### config.mk
export PLATFORM = ihp-sg13g2
export DESIGN_NAME = fetch_unit_flat
export DESIGN_NICKNAME = d
export VERILOG_FILES = /design/src/rtl/fetch_unit_if.sv /design/src/rtl/fetch_unit.sv /design/src/flat_wrapper.sv
export SDC_FILE = /design/constraint.sdc
export NUM_CORES = 1
export LEC_CHECK = 0
export BUFFER_PORTS_ARGS = -buffer_cell sg13g2_buf_2
export CAP_MARGIN = 20
export CELL_PAD_IN_SITES_DETAIL_PLACEMENT = 0
export CELL_PAD_IN_SITES_GLOBAL_PLACEMENT = 1
export CORE_ASPECT_RATIO = 1.1
export CORE_MARGIN = 20
export CORE_UTILIZATION = 35
export DETAILED_ROUTE_END_ITERATION = 8
export PLACE_DENSITY = 0.84
export SKIP_LAST_GASP = 1
export SLEW_MARGIN = 20
export SYNTH_ARGS = -nofsm -noshare
export SYNTH_HDL_FRONTEND = slang
export SYNTH_SLANG_ARGS = --single-unit
export TNS_END_PERCENT = 5
### constraint.sdc
create_clock -name clock -period 1.7 [get_ports clock]
set_input_delay 0.255 -clock clock [delete_from_list [all_inputs] [get_ports clock]]
set_output_delay 0.255 -clock clock [all_outputs]
set_load 0.05 [all_outputs]
### src/rtl/fetch_unit_if.sv
// Shared fetch packet type and the fetch <-> I-cache request/response bus.
// The fetch unit drives the request side (master); the cache drives the
// response side (slave).

package fetch_unit_pkg;

  typedef struct packed {
    logic        valid;
    logic [31:0] inst;
    logic [31:0] PC;
    logic [31:0] NPC;
  } FETCH_PACKET;

endpackage

interface fetch_unit_if #(
  parameter int PUSH_WIDTH = 4
);

  logic                    icache_req_valid;
  logic                    icache_req_ready;
  logic [31:0]             icache_req_addr;
  logic                    icache_req_epoch;
  logic                    icache_resp_valid;
  logic [32*PUSH_WIDTH-1:0] icache_resp_data;
  logic                    icache_resp_epoch;

  modport master (
    output icache_req_valid,
    output icache_req_addr,
    output icache_req_epoch,
    input  icache_req_ready,
    input  icache_resp_valid,
    input  icache_resp_data,
    input  icache_resp_epoch
  );

  modport slave (
    input  icache_req_valid,
    input  icache_req_addr,
    input  icache_req_epoch,
    output icache_req_ready,
    output icache_resp_valid,
    output icache_resp_data,
    output icache_resp_epoch
  );

endinterface

### src/rtl/fetch_unit.sv
// Fetch stage: keeps the fetch PC, issues one aligned block request at a
// time, holds the returned block until the instruction buffer has enough
// free slots, then pushes the lanes from the fetch PC onward as compacted
// fetch packets. Redirects squash in-flight work through a 1-bit epoch.

module fetch_unit
  import fetch_unit_pkg::*;
#(
  parameter int          PUSH_WIDTH  = 4,
  parameter int          IB_IDX_BITS = 4,
  parameter logic [31:0] RESET_PC    = 32'h0
) (
  input  logic                          clock,
  input  logic                          reset,
  input  logic [IB_IDX_BITS:0]          available_slots,
  output FETCH_PACKET [PUSH_WIDTH-1:0]  new_ib_entries,
  input  logic                          redirect_valid,
  input  logic [31:0]                   redirect_pc,
  fetch_unit_if.master                  icache
);

  localparam int          LANE_BITS = $clog2(PUSH_WIDTH);
  localparam int          BLK_BITS  = LANE_BITS + 2;
  localparam int          CNT_W     = LANE_BITS + 1;
  localparam logic [31:0] BLK_BYTES = 32'(PUSH_WIDTH * 4);
  localparam logic [31:0] BLK_MASK  = BLK_BYTES - 32'd1;

  typedef enum logic [1:0] {
    S_FETCH = 2'd0,
    S_WAIT  = 2'd1,
    S_HOLD  = 2'd2
  } state_t;

  state_t                   state_r;
  logic [31:0]              fetch_pc_r;
  logic                     epoch_r;
  logic [32*PUSH_WIDTH-1:0] hold_data_r;
  logic [31:0]              hold_base_r;
  logic [LANE_BITS-1:0]     hold_first_r;

  logic [31:0]              block_base_s;
  logic [CNT_W-1:0]         cnt_s;
  logic                     push_s;

  // Block address, lane count of the held block, and the push decision.
  always_comb begin
    block_base_s = fetch_pc_r & ~BLK_MASK;
    cnt_s        = CNT_W'(PUSH_WIDTH) - CNT_W'(hold_first_r);
    if (!reset && (state_r == S_HOLD) && !redirect_valid &&
        (32'(available_slots) >= 32'(cnt_s))) begin
      push_s = 1'b1;
    end else begin
      push_s = 1'b0;
    end
  end

  // Request strobe: only in FETCH, suppressed by reset and by a redirect.
  always_comb begin
    icache.icache_req_addr  = block_base_s;
    icache.icache_req_epoch = epoch_r;
    if (!reset && (state_r == S_FETCH) && !redirect_valid) begin
      icache.icache_req_valid = 1'b1;
    end else begin
      icache.icache_req_valid = 1'b0;
    end
  end

  // Push bundle: lanes first..PUSH_WIDTH-1 compacted into entries 0..cnt-1.
  always_comb begin
    new_ib_entries = '0;
    for (int j = 0; j < PUSH_WIDTH; j++) begin
      if (push_s && (j < int'(cnt_s))) begin
        new_ib_entries[j].valid = 1'b1;
        new_ib_entries[j].inst  = hold_data_r[32*(int'(hold_first_r) + j) +: 32];
        new_ib_entries[j].PC    = hold_base_r + 32'(4 * (int'(hold_first_r) + j));
        new_ib_entries[j].NPC   = hold_base_r + 32'(4 * (int'(hold_first_r) + j + 1));
      end else begin
        new_ib_entries[j] = '0;
      end
    end
  end

  // Fetch sequencing: request, wait for matching epoch, hold until credit.
  always_ff @(posedge clock) begin
    if (reset) begin
      state_r      <= S_FETCH;
      fetch_pc_r   <= RESET_PC;
      epoch_r      <= 1'b0;
      hold_data_r  <= '0;
      hold_base_r  <= 32'h0;
      hold_first_r <= '0;
    end else if (redirect_valid) begin
      fetch_pc_r <= redirect_pc;
      case (state_r)
        S_FETCH: state_r <= S_FETCH;
        S_WAIT: begin
          // The outstanding request becomes stale; a response arriving in
          // this same cycle is already stale and is dropped here.
          epoch_r <= ~epoch_r;
          if (icache.icache_resp_valid) begin
            state_r <= S_FETCH;
          end else begin
            state_r <= S_WAIT;
          end
        end
        S_HOLD:  state_r <= S_FETCH;
        default: state_r <= S_FETCH;
      endcase
    end else begin
      case (state_r)
        S_FETCH: begin
          if (icache.icache_req_ready) begin
            state_r <= S_WAIT;
          end else begin
            state_r <= S_FETCH;
          end
        end
        S_WAIT: begin
          if (icache.icache_resp_valid) begin
            if (icache.icache_resp_epoch == epoch_r) begin
              hold_data_r  <= icache.icache_resp_data;
              hold_base_r  <= block_base_s;
              hold_first_r <= fetch_pc_r[BLK_BITS-1:2];
              state_r      <= S_HOLD;
            end else begin
              state_r <= S_FETCH;
            end
          end else begin
            state_r <= S_WAIT;
          end
        end
        S_HOLD: begin
          if (push_s) begin
            fetch_pc_r <= hold_base_r + BLK_BYTES;
            state_r    <= S_FETCH;
          end else begin
            state_r <= S_HOLD;
          end
        end
        default: state_r <= S_FETCH;
      endcase
    end
  end

endmodule
### src/flat_wrapper.sv
// flat-port wrapper written by rule: the top's interface ports become plain ports
module fetch_unit_flat import fetch_unit_pkg::*;
#(
  parameter int          PUSH_WIDTH  = 4,
  parameter int          IB_IDX_BITS = 4,
  parameter logic [31:0] RESET_PC    = 32'h0
)
  (clock, reset, available_slots, new_ib_entries, redirect_valid, redirect_pc, icache_icache_req_valid, icache_icache_req_addr, icache_icache_req_epoch, icache_icache_req_ready, icache_icache_resp_valid, icache_icache_resp_data, icache_icache_resp_epoch);
  fetch_unit_if #(.PUSH_WIDTH(PUSH_WIDTH)) icache_i ();
  input  logic clock;
  input  logic reset;
  input  logic [IB_IDX_BITS:0] available_slots;
  output FETCH_PACKET [PUSH_WIDTH-1:0] new_ib_entries;
  input  logic redirect_valid;
  input  logic [31:0] redirect_pc;
  output wire logic [$bits(icache_i.icache_req_valid)-1:0] icache_icache_req_valid;
  output wire logic [$bits(icache_i.icache_req_addr)-1:0] icache_icache_req_addr;
  output wire logic [$bits(icache_i.icache_req_epoch)-1:0] icache_icache_req_epoch;
  input wire logic [$bits(icache_i.icache_req_ready)-1:0] icache_icache_req_ready;
  input wire logic [$bits(icache_i.icache_resp_valid)-1:0] icache_icache_resp_valid;
  input wire logic [$bits(icache_i.icache_resp_data)-1:0] icache_icache_resp_data;
  input wire logic [$bits(icache_i.icache_resp_epoch)-1:0] icache_icache_resp_epoch;
  assign icache_icache_req_valid = icache_i.icache_req_valid;
  assign icache_icache_req_addr = icache_i.icache_req_addr;
  assign icache_icache_req_epoch = icache_i.icache_req_epoch;
  assign icache_i.icache_req_ready = icache_icache_req_ready;
  assign icache_i.icache_resp_valid = icache_icache_resp_valid;
  assign icache_i.icache_resp_data = icache_icache_resp_data;
  assign icache_i.icache_resp_epoch = icache_icache_resp_epoch;
  fetch_unit #(.PUSH_WIDTH(PUSH_WIDTH), .IB_IDX_BITS(IB_IDX_BITS), .RESET_PC(RESET_PC)) u_core (.clock(clock), .reset(reset), .available_slots(available_slots), .new_ib_entries(new_ib_entries), .redirect_valid(redirect_valid), .redirect_pc(redirect_pc), .icache(icache_i));
endmodule
==> impl_metrics.json, run 1 <==
{
  "drv_slew": 0,
  "syn2layout_area_growth_pct": 46.50,
  "grt_pass1_vias": 16410,
  "netlist.area_leader.share_pct": 36.47,
  "hold_violations": 0,
  "drv_fanout": 1,
  "layout_setup_ws_ns": -0.1607,
  "drc": 0,
  "dr.pass1.iters": 7,
  "fin_area_um2": 37590,
  "fin_nets": 3067,
  "instances_no_fill": 2895,
  "metal2_usage_pct": 27.72,
  "io_buffer_count": 568,
  "syn_avg_cell_area_um2": 13.04,
  "synth_area_leaders": "dfrbpq_1 36%, nand2_1 12%, a21oi_1 8.6%",
  "grt_max_degree": 17,
  "clk_latency_ns": 0.30,
  "place_area_um2": 33350,
  "failed_checks": "fanout limit, setup timing",
  "fillers": 4190,
  "cpMostUsedCell": "buf_8",
  "fp-row-count": 74,
  "synth.top_cells.by_count": "424 x nand2_1, 243 x a21oi_1, 192 x buf_1",
  "ys_seq_area_share_pct": 36.47,
  "synth_cells": 1968,
  "cpMaxStageDelayCell": "dfrbpq_1",
  "initial_core_util_pct": 35.59,
  "leakagePower_nw": 2432,
  "crit_fanout": 8,
  "cts_tree": "built",
  "end_kind": "output pin",
  "worst-path-buf-inv": 4,
  "synth_cell_types": 32,
  "globalplace.congestion": 0.6280,
  "setup_tns_ns": -20.36,
  "ir_drop_v": 0.007430,
  "muxShareOfSynthArea_pct": 4.667,
  "synth_top_area_cell": "dfrbpq_1",
  "grt_usage_pct": 11.75,
  "cp_cell_sequence": "nand3_1, buf_4, nor3_2, buf_8, buf_8, nand4_1, xor2_1, nor2_1, buf_2",
  "rsz0062_at_grt": "yes",
  "synth_most_common_cell": "nand2_1",
  "synthFlopType": "dfrbpq_1",
  "ys_ff_latch": 191,
  "clock_path_buffers": 3,
  "fin_worst_skew_ns": 0.005877,
  "top_level_ports": 593,
  "drt_iter0_drc": 833,
  "synth_comb_area_leader": "simple AND/OR/NAND/NOR gates",
  "diodes": 0,
  "critPathRequiredTime_ns": 1.44,
  "postRouteAntennaNets": 0,
  "cts.sinks": 191,
  "core_um2": 72100,
  "cp.arrival_ns": 1.61,
  "num_vias": 16190,
  "cp-start-kind": "register",
  "max_freq_mhz": 537.4,
  "cellPowerDensity_nw_per_um2": 337.4,
  "drive_gt1_share_pct": 28.53,
  "vias_per_cell": 5.593,
  "status": "finished, violations left",
  "grt.busiest_layer": "Metal2",
  "numCtsBuffers": 49,
  "synth_warnings": 1,
  "cpPeakStageDelay_ns": 0.22,
  "wl_mm": 90.02,
  "dp_slack_ns": -0.06312,
  "ctsHoldBuffers": 0,
  "hp-class": "in2reg",
  "wl_per_cell_um": 31.10,
  "fp.dieW_um": 298.2,
  "overflow": 0,
  "die-area_um2": 96590,
  "path_clk_slew_ns": 0.02,
  "period_needed_ns": 1.861,
  "synth_compound_area_share_pct": 12.24,
  "drv_cap": 0,
  "metal3_usage_pct": 19.78,
  "cts_root_buffer": "buf_16",
  "period_share_pct": 109.5,
  "grt_pass1_wl_mm": 127.6,
  "h-tree-depth": 5,
  "num_tap_cells": 0,
  "place_inst": 2830,
  "worstSetupPathType": "reg2out",
  "cpLargestDelayFamily": "buffers and inverters",
  "slew_headroom_pct": 88.79,
  "synthSimpleGateAreaFrac_pct": 31.26,
  "antenna_found_initial": 1,
  "place_hpwl_mm": 74.87,
  "syn_area_um2": 25660,
  "die_y_um": 324.0,
  "grt_util_metal4_pct": 0.3818,
  "worst_pin_slew_ns": 0.2812,
  "report.final.setup_viol": 326,
  "synthXorXnorAreaFrac_pct": 5.544
}
==> area by class of cell <==
cell class / count / area (µm²) / area share, %
clock inverters: 1 / 5.443 / 0.01448
repair buffers: 952 / 10270 / 27.33
inverters: 16 / 99.79 / 0.2655
flip-flops and latches: 191 / 9382 / 24.96
clock buffers: 49 / 2223 / 5.913
tie cells: 213 / 1546 / 4.113
multi-input cells: 1473 / 14060 / 37.41
==> through the flow <==
stage | hold slack, ns | power [mW] | utilization (%)
CTS | 0.05407 | 12.73 | 51.51
global placement | 0.2869 | 6.809 | 46.25
floorplan | 0.2712 | 6.575 | -
detailed placement | 0.2936 | 6.818 | 46.25
global route | 0.08207 | 12.99 | 52.13
finish | 0.1253 | 12.68 | 52.13
==> final timing paths <==
kind	from	to	slack, ns	cells past startpoint
worst min-delay path	icache_icache_resp_data[24]	u_core.hold_data_r[24]	0.13	3
worst max register to register	u_core.hold_first_r[0]	u_core.fetch_pc_r[30]	0.19	9
worst min register to register	u_core.fetch_pc_r[3]	u_core.hold_first_r[1]	0.29	2
worst max-delay path	u_core.hold_base_r[6]	new_ib_entries[210]	-0.16	9
==> metal layers <==
metal	share of wire (%)	wire length (µm)	up-vias
Metal5	0.019	17	-
Metal2	49	43950	7599
Metal3	48	42780	464
Metal4	3.6	3275	2
Metal1	-	-	8126
==> state kept, by name, indices dropped and copies added (netlist names) <==
signal	flops
u_core.hold_first_r	2
u_core.fetch_pc_r	30
u_core.hold_base_r	28
u_core.icache.icache_req_epoch	1
u_core.state_r	2
u_core.hold_data_r	128
==> logic make-up (layout without fill, tap and decap cells) <==
kind of cell / count (synthesis) / in the layout
AOI/OAI and AO/OA: 336 / 336
buffers and inverters: 302 / 1018
xor gates and xnor gates: 98 / 98
DFF: 191 / 191
other: 2 / 213
muxes: 66 / 66
and+or+nand+nor: 973 / 973
==> layout by cell type (no fill, tap or decap), types with 31 or more instances in the layout <==
cell type,synthesis,final
buf_2,75,503
nand2_1,424,423
buf_1,192,263
a21oi_1,243,225
tiehi,1,191
dfrbpq_1,191,177
and2_1,159,156
nor2_1,185,152
buf_8,3,111
buf_4,15,72
mux2_1,66,66
xor2_1,56,56
o21ai_1,52,52
buf_16,1,52
nand3_1,49,49
nor2b_1,52,47
xnor2_1,42,42
nor2_2,0,33
nand3b_1,32,32
a22oi_1,31,31
==> what timing repair did <==
item / CTS / global route
setup buffers: 11 / 4
resized for setup: 258 / 69
pin swaps: 16 / 6
endpoints found under the hold margin: 0 / 0
endpoints found under the setup margin: 370 / 370
==> worst min-delay path, delay by kind of cell <==
family                 cells  cell delay (ns)
AOI/OAI and AO/OA          1             0.05
buffers and inverters      1             0.06
and+or+nand+nor            1             0.03
==> where the power goes <==
| part | internal (mW) | total [mW] | switching, mW |
|---|---|---|---|
| Sequential | 6.18 | 6.22 | 0.0381 |
| Clock | 4.18 | 5.89 | 1.71 |
| Combinational | 0.203 | 0.577 | 0.373 |
No activity file was read; power rests on OpenSTA's default activity.
==> inputs of run 2 (changes only) <==
- CORE_UTILIZATION: 35 -> 30
- PLACE_DENSITY: 0.84 -> 0.74
==> impl_metrics.json, run 2 (synthesis gave the netlist of run 1 again) <==
{
  "slew_headroom_pct": 87.43,
  "ir_drop_v": 0.005824,
  "numCtsBuffers": 49,
  "grt_pass1_wl_mm": 130.1,
  "clock_path_buffers": 3,
  "hp-class": "in2reg",
  "num_vias": 16280,
  "fp-row-count": 80,
  "die_y_um": 346.7,
  "cts_root_buffer": "buf_16",
  "drv_cap": 0,
  "cp-start-kind": "register",
  "worst_pin_slew_ns": 0.3151,
  "leakagePower_nw": 3147,
  "period_needed_ns": 1.995,
  "rsz0062_at_grt": "yes",
  "worstReg2RegEnd": "u_core.fetch_pc_r[22]",
  "syn2layout_area_growth_pct": 45.83,
  "clk_latency_ns": 0.30,
  "clkPwrFrac_pct": 46.4,
  "grt_max_degree": 17,
  "wl_mm": 92.41,
  "drv_slew": 0,
  "grt_pass1_vias": 16590,
  "fin_nets": 3114,
  "io_buffer_count": 568,
  "fp.dieW_um": 318.8,
  "final_cell_mix": "583 x buf_2, 422 x nand2_1, 301 x buf_1",
  "intPower_mw": 10.56,
  "end_kind": "output pin",
  "top_level_ports": 593,
  "ctsHoldBuffers": 0,
  "top_regs": "u_core.hold_data_r: 128 flops, u_core.fetch_pc_r: 30 flops, u_core.hold_base_r: 28 flops",
  "r2r_cells": 9,
  "initial_core_util_pct": 30.48,
  "fin_worst_skew_ns": 0.006442,
  "period_share_pct": 117.4,
  "cts.sinks": 191,
  "critPathRequiredTime_ns": 1.44,
  "status": "finished, violations left",
  "failed_checks": "fanout limit, setup timing",
  "final_common_cell": "buf_2",
  "drt_iter0_drc": 820,
  "place_area_um2": 33670,
  "cp-startpoint": "u_core.hold_base_r[12]",
  "path_clk_slew_ns": 0.02,
  "drive_gt1_share_pct": 27.23,
  "overflow": 0,
  "crit_end": "new_ib_entries[119]",
  "combPwrFrac_pct": 4.6,
  "report.final.setup_viol": 327,
  "grt_usage_pct": 10.47,
  "globalplace.congestion": 0.6347,
  "cellPowerDensity_nw_per_um2": 338.6,
  "drc": 0,
  "max_freq_mhz": 501.2,
  "drv_fanout": 1,
  "die-area_um2": 110500,
  "p_seq_share_pct": 49.1,
  "post-route-util_pct": 44.44,
  "crit_fanout": 8,
  "fin_area_um2": 37420,
  "largest_reg_flops": 128,
  "cts_tree": "built",
  "hold_violations": 0,
  "layout_setup_ws_ns": -0.2952,
  "p_sw_mw": 2.104,
  "r2r_start": "u_core.hold_first_r[0]",
  "r2r_slack_ns": 0.17,
  "diodes": 0,
  "postRouteAntennaNets": 0,
  "cp.arrival_ns": 1.74,
  "h-tree-depth": 5,
  "dr.pass1.iters": 5,
  "antenna_found_initial": 0,
  "vias_per_cell": 5.534,
  "num_tap_cells": 0,
  "switching_share_pct": 16.61,
  "place_hpwl_mm": 77.83,
  "wl_per_cell_um": 31.41,
  "core_um2": 84190,
  "regMostFlops": "u_core.hold_data_r",
  "worstSetupPathType": "reg2out"
}
[run 2: cell count changes in the layout (fill, tap and decap cells not counted), sizes merged]
cell	delta
buf	+47
[run 2: worst max-delay path: stages (launching register included)]
cell      delay, ns
dfrbpq_2       0.19
nand4_1        0.19
buf_4          0.15
buf_8          0.08
nor4_2         0.13
buf_4          0.15
buf_8          0.08
nand3_1        0.13
xnor2_1        0.14
nor2_2         0.08
buf_8          0.10
[run 2: repair_timing]
item	CTS	global route
setup buffers	22	13
setup endpoints to repair	365	370
gates resized for setup	93	92
pin swaps	15	17
[run 2: worst min path at each step]
stage                                startpoint                     end  slack, ns  cells after the start
floorplan                  u_core.fetch_pc_r[2]  u_core.hold_first_r[0]       0.27                      2
global placement           u_core.fetch_pc_r[2]  u_core.hold_first_r[0]       0.28                      2
detailed placement       u_core.hold_data_r[22]  u_core.hold_data_r[22]       0.29                      2
CTS                 icache_icache_resp_data[25]  u_core.hold_data_r[25]       0.04                      3
global route        icache_icache_resp_data[39]  u_core.hold_data_r[39]       0.08                      3
finish              icache_icache_resp_data[39]  u_core.hold_data_r[39]       0.12                      3
[run 2: final cells by class]
class | instances | area [µm²]
repair buffers | 999 | 10220
flip-flops and latches | 191 | 9371
inverters | 16 | 112.5
clock buffers | 49 | 2223
clock inverters | 1 | 5.443
multi-input cells | 1473 | 13930
fillers | 5299 | 46770
tie cells | 213 | 1546
[run 2: routing by layer]
metal	routed length, µm	track usage (%)	up-vias
Metal4	2618	0.1377	8
Metal3	46240	18.76	411
Metal2	43510	23.38	7639
Metal1	-	-	8223
Metal5	38	0	-
[run 2: stage by stage]
step / total power, mW / TNS (ns) / setup WS, ns / hold slack (ns) / std cells
after floorplan: 6.575 / -0.2173 / -0.04827 / 0.2712 / 2179
after global placement: 6.817 / -2.572 / -0.08100 / 0.2810 / 2856
after detailed placement: 6.823 / -3.833 / -0.1152 / 0.2937 / 2858
after CTS: 12.75 / -65.76 / -0.2838 / 0.04107 / 2930
after global routing: 13.01 / -80.36 / -0.4128 / 0.07637 / 2942
final: 12.67 / -31.41 / -0.2952 / 0.1243 / 2942
[run 2: power groups by stage]
stage / logic (mW) / registers, mW / clock network (mW)
6_report: 0.577 / 6.22 / 5.88
5_1_grt: 0.630 / 6.22 / 6.16
4_1_cts: 0.564 / 6.22 / 5.97
3_5_place_dp: 0.562 / 6.26 / 0
3_3_place_gp: 0.557 / 6.26 / 0
2_1_floorplan: 0.330 / 6.24 / 0
==> inputs of run 3 (changes only) <==
- RECOVER_POWER: unset -> 100
==> impl_metrics.json, run 3 (synthesis gave the netlist of run 1 again) <==
{
  "io_buffer_count": 568,
  "clock_path_buffers": 3,
  "dr.pass1.iters": 5,
  "numCtsBuffers": 49,
  "grt_max_degree": 17,
  "drc": 0,
  "place_hpwl_mm": 77.83,
  "final_cell_mix": "549 x buf_2, 422 x nand2_1, 341 x buf_1",
  "top_regs": "u_core.hold_data_r: 128 flops, u_core.fetch_pc_r: 30 flops, u_core.hold_base_r: 28 flops",
  "slew_headroom_pct": 86.38,
  "globalplace.congestion": 0.6347,
  "overflow": 0,
  "min_to": "u_core.hold_data_r[39]",
  "place_inst": 2858,
  "status": "finished, violations left",
  "drv_cap": 0,
  "r2r_cells": 8,
  "drv_fanout": 1,
  "worstReg2RegEnd": "u_core.hold_data_r[34]",
  "antenna_found_initial": 0,
  "critPathRequiredTime_ns": 1.44,
  "crit_fanout": 8,
  "drv_slew": 0,
  "cts.sinks": 191,
  "postRouteAntennaNets": 0,
  "grt.busiest_layer": "Metal2",
  "post-route-util_pct": 44.29,
  "fp.dieW_um": 318.8,
  "drt_iter0_drc": 895,
  "ir_drop_v": 0.005777,
  "hp-start": "icache_icache_resp_data[39]",
  "path_clk_slew_ns": 0.02,
  "grt_pass1_wl_mm": 130.1,
  "timing.hold.ws_ns": 0.1240,
  "final_common_cell": "buf_2",
  "place_area_um2": 33670,
  "largest_reg_flops": 128,
  "rsz0062_at_grt": "yes",
  "period_needed_ns": 1.965,
  "cp-start-kind": "register",
  "die_y_um": 346.7,
  "drive_gt1_share_pct": 25.80,
  "wl_mm": 92.34,
  "period_share_pct": 115.6,
  "wl_per_cell_um": 31.39,
  "metal2_usage_pct": 23.38,
  "diodes": 0,
  "instances_no_fill": 2942,
  "r2r_start": "u_core.state_r[0]",
  "holdPathStages": 3,
  "cellPowerDensity_nw_per_um2": 339.7,
  "metal3_usage_pct": 18.76,
  "num_tap_cells": 0,
  "top_level_ports": 593,
  "r2r_slack_ns": 0.03,
  "core_um2": 84190,
  "initial_core_util_pct": 30.48,
  "cts_tree": "built",
  "cts_root_buffer": "buf_16",
  "fin_area_um2": 37290,
  "vias_per_cell": 5.513,
  "grt_usage_pct": 10.47,
  "regMostFlops": "u_core.hold_data_r",
  "layout_setup_ws_ns": -0.2650,
  "fp-row-count": 80,
  "failed_checks": "fanout limit, setup timing",
  "end_kind": "output pin",
  "grt_pass1_vias": 16590,
  "clk_latency_ns": 0.30,
  "fin_nets": 3114,
  "h-tree-depth": 5,
  "grt_util_metal4_pct": 0.1377,
  "max_freq_mhz": 508.9,
  "hold_violations": 0,
  "worst_pin_slew_ns": 0.3415,
  "worstSetupPathType": "reg2out",
  "syn2layout_area_growth_pct": 45.34,
  "report.final.setup_viol": 332,
  "leakagePower_nw": 3148,
  "hp-class": "in2reg",
  "cp.arrival_ns": 1.71,
  "die-area_um2": 110500,
  "fin_worst_skew_ns": 0.006268,
  "num_vias": 16220
}
[run 3: worst max-delay path: stages, from the launching register on]
cell and delay [ns]:
dfrbpq_2 0.19, nand4_1 0.17, buf_4 0.15, buf_8 0.08
nor4_2 0.13, buf_4 0.15, buf_8 0.08, nand3_1 0.11
nor3_1 0.12, a21o_1 0.13, buf_8 0.10
[run 3: where the power goes]
| part | internal [mW] | switching, mW | total (mW) |
|---|---|---|---|
| combinational | 0.196 | 0.372 | 0.568 |
| sequential | 6.18 | 0.0369 | 6.22 |
| clock | 4.18 | 1.70 | 5.88 |
[run 3: worst max path at each step]
stage | start | cells past startpoint | slack (ns) | endpoint
CTS | u_core.hold_base_r[13] | 10 | -0.28 | new_ib_entries[119]
global route | u_core.hold_base_r[12] | 10 | -0.41 | new_ib_entries[119]
floorplan | redirect_valid | 12 | -0.05 | new_ib_entries[132]
finish | u_core.hold_base_r[12] | 10 | -0.26 | new_ib_entries[216]
global placement | redirect_valid | 11 | -0.08 | new_ib_entries[232]
detailed placement | u_core.hold_base_r[12] | 11 | -0.12 | new_ib_entries[222]
[run 3: repair_timing]
| item | in CTS | in global routing |
|---|---|---|
| gates resized for setup | 93 | 92 |
| hold endpoints to repair | 0 | 0 |
| setup endpoints to repair | 365 | 370 |
| setup buffers | 22 | 13 |
| pin swaps | 15 | 17 |
| hold buffers | 0 | 0 |
[run 3: through the flow]
step                      total power [mW]  TNS (ns)  setup slack [ns]
after floorplan                      6.575   -0.2173          -0.04827
after detailed placement             6.823    -3.833           -0.1152
after global placement               6.817    -2.572          -0.08100
final                                12.67    -38.17           -0.2650
after CTS                            12.75    -65.76           -0.2838
after global routing                 13.00    -99.65           -0.4128
[run 3: routing by layer]
layer | share of wire [%] | up-vias | wire length, µm
Metal5 | 0.087 | - | 80
Metal4 | 2.9 | 12 | 2662
Metal1 | - | 8213 | -
Metal2 | 47 | 7595 | 43440
Metal3 | 50 | 400 | 46150
[run 3: area by class of cell]
type | count | area, µm²
clock buffers | 49 | 2223
clock inverters | 1 | 5.443
fillers | 5318 | 46900
inverters | 16 | 112.5
multi-input cells | 1473 | 13930
flip-flops and latches | 191 | 9368
tie cells | 213 | 1546
repair buffers | 999 | 10100
